==> src/rtl/bimodal_btb_predictor.sv <==
// Direct-mapped tagged BTB with per-entry saturating direction counters; optional perf counters under BPRED_PERF_EN.
// Latency: lookup is combinational, and updates are visible from the cycle after exValid.
// Backpressure: none; one update is accepted per cycle, and flushAll drops a simultaneous update.
module bimodal_btb_predictor #(
    parameter int ENTRIES  = 64,
    parameter int TAG_BITS = 8,
    parameter int CTR_BITS = 2
) (
    input  logic        clk,
    input  logic        rst,
    input  logic [31:0] fetchPc,
    output logic        fetchHit,
    output logic [31:0] fetchTarget,
    input  logic        exValid,
    input  logic [31:0] exPc,
    input  logic        exTaken,
    input  logic        exUncond,
    input  logic [31:0] exTarget,
    input  logic        exMispredict,
    input  logic        flushAll,
    output logic [31:0] perfLookups,
    output logic [31:0] perfUpdates,
    output logic [31:0] perfMispredicts
);
    localparam int IDX = $clog2(ENTRIES);
    localparam logic [CTR_BITS-1:0] CTR_ONE = CTR_BITS'(1);
    localparam logic [CTR_BITS-1:0] CTR_MAX = '1;
    localparam logic [CTR_BITS-1:0] CTR_WT  = CTR_ONE << (CTR_BITS - 1);
    localparam logic [CTR_BITS-1:0] CTR_WNT = CTR_WT - CTR_ONE;

    logic                validArr  [ENTRIES];
    logic [TAG_BITS-1:0] tagArr    [ENTRIES];
    logic [31:0]         targetArr [ENTRIES];
    logic [CTR_BITS-1:0] ctrArr    [ENTRIES];

    logic [IDX-1:0]      fIdx, eIdx;
    logic [TAG_BITS-1:0] fTag, eTag;
    logic                fMatch, eMatch;

    // Untranslated PC bits are deliberately ignored.
    logic unusedIn;
    assign unusedIn = &{1'b0, fetchPc, exPc, exMispredict};

    assign fIdx = fetchPc[IDX+1:2];
    assign fTag = fetchPc[IDX+1+TAG_BITS:IDX+2];
    assign eIdx = exPc[IDX+1:2];
    assign eTag = exPc[IDX+1+TAG_BITS:IDX+2];

    assign fMatch      = validArr[fIdx] && (tagArr[fIdx] == fTag);
    assign eMatch      = validArr[eIdx] && (tagArr[eIdx] == eTag);
    assign fetchHit    = fMatch && ctrArr[fIdx][CTR_BITS-1];
    assign fetchTarget = fMatch ? targetArr[fIdx] : 32'h0;

    always_ff @(posedge clk or negedge rst) begin
        if (!rst) begin
            for (int i = 0; i < ENTRIES; i++) begin
                validArr[i]  <= 1'b0;
                tagArr[i]    <= '0;
                targetArr[i] <= '0;
                ctrArr[i]    <= CTR_WNT;
            end
        end else if (flushAll) begin
            // Only valid bits clear; counters and targets survive the flush.
            for (int i = 0; i < ENTRIES; i++) begin
                validArr[i] <= 1'b0;
            end
        end else if (exValid) begin
            if (eMatch) begin
                if (exUncond) begin
                    ctrArr[eIdx]    <= CTR_MAX;
                    targetArr[eIdx] <= exTarget;
                end else if (exTaken) begin
                    if (ctrArr[eIdx] != CTR_MAX) ctrArr[eIdx] <= ctrArr[eIdx] + CTR_ONE;
                    targetArr[eIdx] <= exTarget;
                end else if (ctrArr[eIdx] != '0) begin
                    ctrArr[eIdx] <= ctrArr[eIdx] - CTR_ONE;
                end
            end else if (exTaken) begin
                validArr[eIdx]  <= 1'b1;
                tagArr[eIdx]    <= eTag;
                targetArr[eIdx] <= exTarget;
                ctrArr[eIdx]    <= exUncond ? CTR_MAX : CTR_WT;
            end
        end
    end

`ifdef BPRED_PERF_EN
    logic [31:0] lookCnt, updCnt, mispCnt;

    always_ff @(posedge clk or negedge rst) begin
        if (!rst) begin
            lookCnt <= '0;
            updCnt  <= '0;
            mispCnt <= '0;
        end else begin
            if (lookCnt != '1) lookCnt <= lookCnt + 32'd1;
            if (exValid && !flushAll && updCnt != '1) updCnt <= updCnt + 32'd1;
            if (exValid && exMispredict && mispCnt != '1) mispCnt <= mispCnt + 32'd1;
        end
    end

    assign perfLookups     = lookCnt;
    assign perfUpdates     = updCnt;
    assign perfMispredicts = mispCnt;
`else
    assign perfLookups     = '0;
    assign perfUpdates     = '0;
    assign perfMispredicts = '0;
`endif

endmodule

==> config.mk <==
export PLATFORM = ihp-sg13g2
export DESIGN_NAME = bimodal_btb_predictor
export DESIGN_NICKNAME = d
export VERILOG_FILES = /design/src/rtl/bimodal_btb_predictor.sv
export SDC_FILE = /design/constraint.sdc
export NUM_CORES = 2
export LEC_CHECK = 0
export BUFFER_PORTS_ARGS = -buffer_cell sg13g2_buf_1
export CAP_MARGIN = 20
export CELL_PAD_IN_SITES_DETAIL_PLACEMENT = 0
export CELL_PAD_IN_SITES_GLOBAL_PLACEMENT = 2
export CORE_UTILIZATION = 30
export DETAILED_ROUTE_END_ITERATION = 8
export GPL_TIMING_DRIVEN = 0
export PLACE_DENSITY_LB_ADDON = 0.1
export SLEW_MARGIN = 20
export SYNTH_ARGS = -nofsm -noshare
export SYNTH_HDL_FRONTEND = slang
export SYNTH_SLANG_ARGS = --single-unit
==> constraint.sdc <==
create_clock -name clk -period 3.07 [get_ports clk]
set_clock_uncertainty 0.1 [all_clocks]
set_input_delay 0.307 -clock clk [delete_from_list [all_inputs] [get_ports clk]]
set_output_delay 0.307 -clock clk [all_outputs]
set_load 0.05 [all_outputs]
==> key figures <==
Yosys
  • Gate Count Post-Synth: 9,226
  • Syn Std Cell Area: 248,000 um2
  • Yosys cell types: 38
  • Seq/Total Area, Yosys: 54.3%
  • Syn avg cell area: 26.9 um2
  • Number of synthesized register bits: 2,752
  • Yosys Warn Count: 1

Cells and area
  • Commonest cells after routing, fill and taps aside: 2,738 x dfrbpq_1, 2,705 x mux2_1, 1,547 x buf_1, 883 x mux4_1, 607 x buf_16
  • Commonest non-fill, non-tap cell in the layout: dfrbpq_1
  • Multi-input logic area: 97,400 um2
  • Fraction of layout cells with a size suffix above 1: 16.3%
  • Fillcell total: 49,500
  • FF+latch area: 135,000 um2
  • Area Overhead vs Synth: 17.2%
  • Final net count: 11,500

STA
  • Worst slew pin tran: 0.860 ns
  • Max Freq: 226 MHz
  • Hold WS: 0.185 ns
  • Max-fanout violation count: 6
  • RSZ-0062 raised after global routing: true
  • Final Worst Setup Slack: -1.36 ns
  • Tmin final: 4.43 ns
  • Sum Neg Setup Slack: -2875.14 ns
  • Final hold vios: 0
  • Tcrit/Tclk final: 144%
  • Number of setup violations in the final report: 2,785
  • Slew Limit Headroom: 65.7%
  • Slew Viols, Final: 0

Worst setup path
  • Worst endpoint required time: 3.38 ns
  • CP endpoint kind: register
  • Max FO, Critical Path: 8
  • Worst Path Arrival: 4.73 ns
  • WS Path Type: in2reg
  • Worst setup SP type: input pin

GRT
  • First-pass GRT wire length: 1,250,000 um
  • Overflow after GRT: 0
  • Initial antenna violation count: 39
  • Vias in the first global route: 96,600
  • Largest net degree at the start of global routing: 17
  • GRT Total Usage: 13.8%

Route
  • Remaining antenna violation count: 0
  • Drt pass-1 iters: 5
  • Final WL: 999,000 um
  • First DRT Iteration DRCs: 7,677
  • Vias per cell: 8.15
  • Vias: 93,000
  • Residual DRC: 0
  • Wire length per cell: 87.5 um

Floorplanning
  • Tapcells: 0
  • Die H: 945 um
  • Num rows: 240
  • I/O pin count: 232
  • Die ar.: 893,000 um2
  • Width of the die: 945 um
  • Initial Utilization: 30.1%
  • Core area: 825,000 um2

Status
  • Status: complete, but fails checks
  • Failing checks: fanout limit, setup timing

Clock network
  • CTS buffer count: 413
  • Skew-Pair Late Insertion Delay: 0.55 ns
  • CTS Root Buffer Type: buf_16
  • Worst-path clk slew: 0.03 ns
  • CTS tree: done
  • Clock sinks: 2,752
  • H-tree depth: 6
  • CTS Buffer Depth: 4

Job
  • Max cap viols: 0

Placement
  • GPL Wtd Cong: 0.485
  • Dpl hpwl: 806,000 um
  • Buffers on Ports: 44

Worst hold path
  • Hold Crit Class: reg2reg

Pwr
  • Pwr/cell area: 317 nW/um2
  • LEAKAGE: 35,700 nW
  • Design Power: 92.2 mW
  • Peak supply drop: 0.00630 V
==> per-layer routing <==
layer	global-route usage (%)	routed length, um	vias to the layer above
Metal4	0.803	39400	164
Metal2	31.1	482000	48500
Metal1	-	-	41400
Metal5	0.257	5990	-
Metal3	23.8	471000	3000
==> power breakdown <==
group / switching [mW] / internal, mW
clock network: 12.1 / 21.4
registers: 0.684 / 50.7
logic: 4.02 / 3.24
total: 16.8 / 75.4
==> critical path: stages <==
cell and delay (ns):
buf_2 0.11, nor2b_1 0.16, and2_1 0.13, buf_1 0.11, buf_2 0.24, buf_1 0.48
o21ai_1 0.42, nand4_1 0.14, o21ai_1 0.10, a22oi_1 0.13, buf_8 0.11, nand4_1 0.37
buf_4 0.19, o21ai_1 0.37, buf_2 0.23, buf_8 0.10, buf_16 0.07, nand2_2 0.25
buf_8 0.18, buf_4 0.08, buf_8 0.09, buf_2 0.17, mux2_1 0.17
==> path summary, 6_finish.rpt <==
kind | depth (start not counted) | startpoint | endpoint | slack, ns
worst max register to register | 21 | tagArr[179] | targetArr[381] | -1.09
worst min-delay path | 2 | ctrArr[42] | ctrArr[42] | 0.18
worst min register to register | 2 | ctrArr[42] | ctrArr[42] | 0.18
max in group asynchronous | 10 | rst | tagArr[168] | 0.62
min in group asynchronous | 5 | rst | tagArr[492] | 0.75
worst max-delay path | 23 | exPc[5] | targetArr[381] | -1.36
==> cell type report <==
cell class | instances | area share, %
plain buffers | 1204 | 6.12
inverters | 137 | 0.259
repair buffers | 1626 | 6.46
flip-flops and latches | 2752 | 46.3
diodes | 22 | 0.0412
multi-input cells | 5126 | 33.5
tie cells | 96 | 0.239
clock buffers | 453 | 7.06
==> synth_stat cells <==
| library cell | instances | area [um2] |
|---|---|---|
| xnor2_1 | 1 | 14.5 |
| mux2_1 | 2705 | 49100 |
| nor4_2 | 3 | 65.3 |
| nor2_1 | 199 | 1440 |
| a22oi_1 | 197 | 2140 |
| and4_1 | 4 | 58.1 |
| a21oi_1 | 125 | 1130 |
| dfrbpq_1 | 2752 | 135000 |
| buf_1 | 562 | 4080 |
| a21o_1 | 14 | 178 |
| or3_1 | 4 | 50.8 |
| buf_2 | 208 | 1890 |
| xor2_1 | 8 | 116 |
| nor4_1 | 7 | 76.2 |
| nand2b_1 | 147 | 1330 |
| o21ai_1 | 357 | 3240 |
| nor3_2 | 1 | 16.3 |
| nor3_1 | 4 | 36.3 |
| nor2b_1 | 36 | 327 |
| inv_4 | 1 | 10.9 |
| or2_1 | 4 | 36.3 |
| a221oi_1 | 66 | 958 |
| inv_1 | 134 | 729 |
| inv_2 | 2 | 14.5 |
| buf_4 | 181 | 2630 |
| mux4_1 | 883 | 33600 |
| buf_16 | 47 | 2130 |
| nand2_1 | 200 | 1450 |
| buf_8 | 212 | 5000 |
| a21oi_2 | 2 | 29.0 |
| and3_2 | 5 | 63.5 |
| nand2_2 | 41 | 446 |
| nand3_1 | 54 | 490 |
| tielo | 1 | 7.26 |
| nand4_1 | 14 | 152 |
| nand3b_1 | 4 | 50.8 |
| and3_1 | 5 | 63.5 |
| and2_1 | 36 | 327 |
==> state kept, by name (all words and copies together), names as in the netlist <==
register	cells
ctrArr	128
tagArr	512
validArr	64
targetArr	2048
==> metrics by stage <==
step	setup slack (ns)	instance area, um2	utilization [%]	cells
after CTS	-1.30	286000	34.7	11300
after detailed placement	-6.24	260000	31.5	10800
after global placement	-67.72	249000	30.2	9365
after floorplan	0.175	249000	-	9321
after global routing	-1.40	291000	35.3	11400
final	-1.36	291000	35.3	11400
==> cell families (layout without fill, tap and decap cells) <==
group | count (synthesis) | count (layout) | synth area share [%]
muxes | 3588 | 3588 | 33.3
DFF | 2752 | 2752 | 54.3
buffers and inverters | 1347 | 3420 | 6.64
and+or+nand+nor | 768 | 768 | 2.61
AOI/OAI and AO/OA | 761 | 761 | 3.09
xor gates and xnor gates | 9 | 9 | 0.0526
other | 1 | 118 | 0.00292
==> repair_timing <==
item / CTS / global route
hold endpoints to repair: 114 / 0
pin swaps: 64 / 52
setup buffers: 25 / 93
gates resized for setup: 1096 / 366
hold buffers: 37 / 0
setup endpoints to repair: 2785 / 2785
Power figures use the tool's default switching activity.
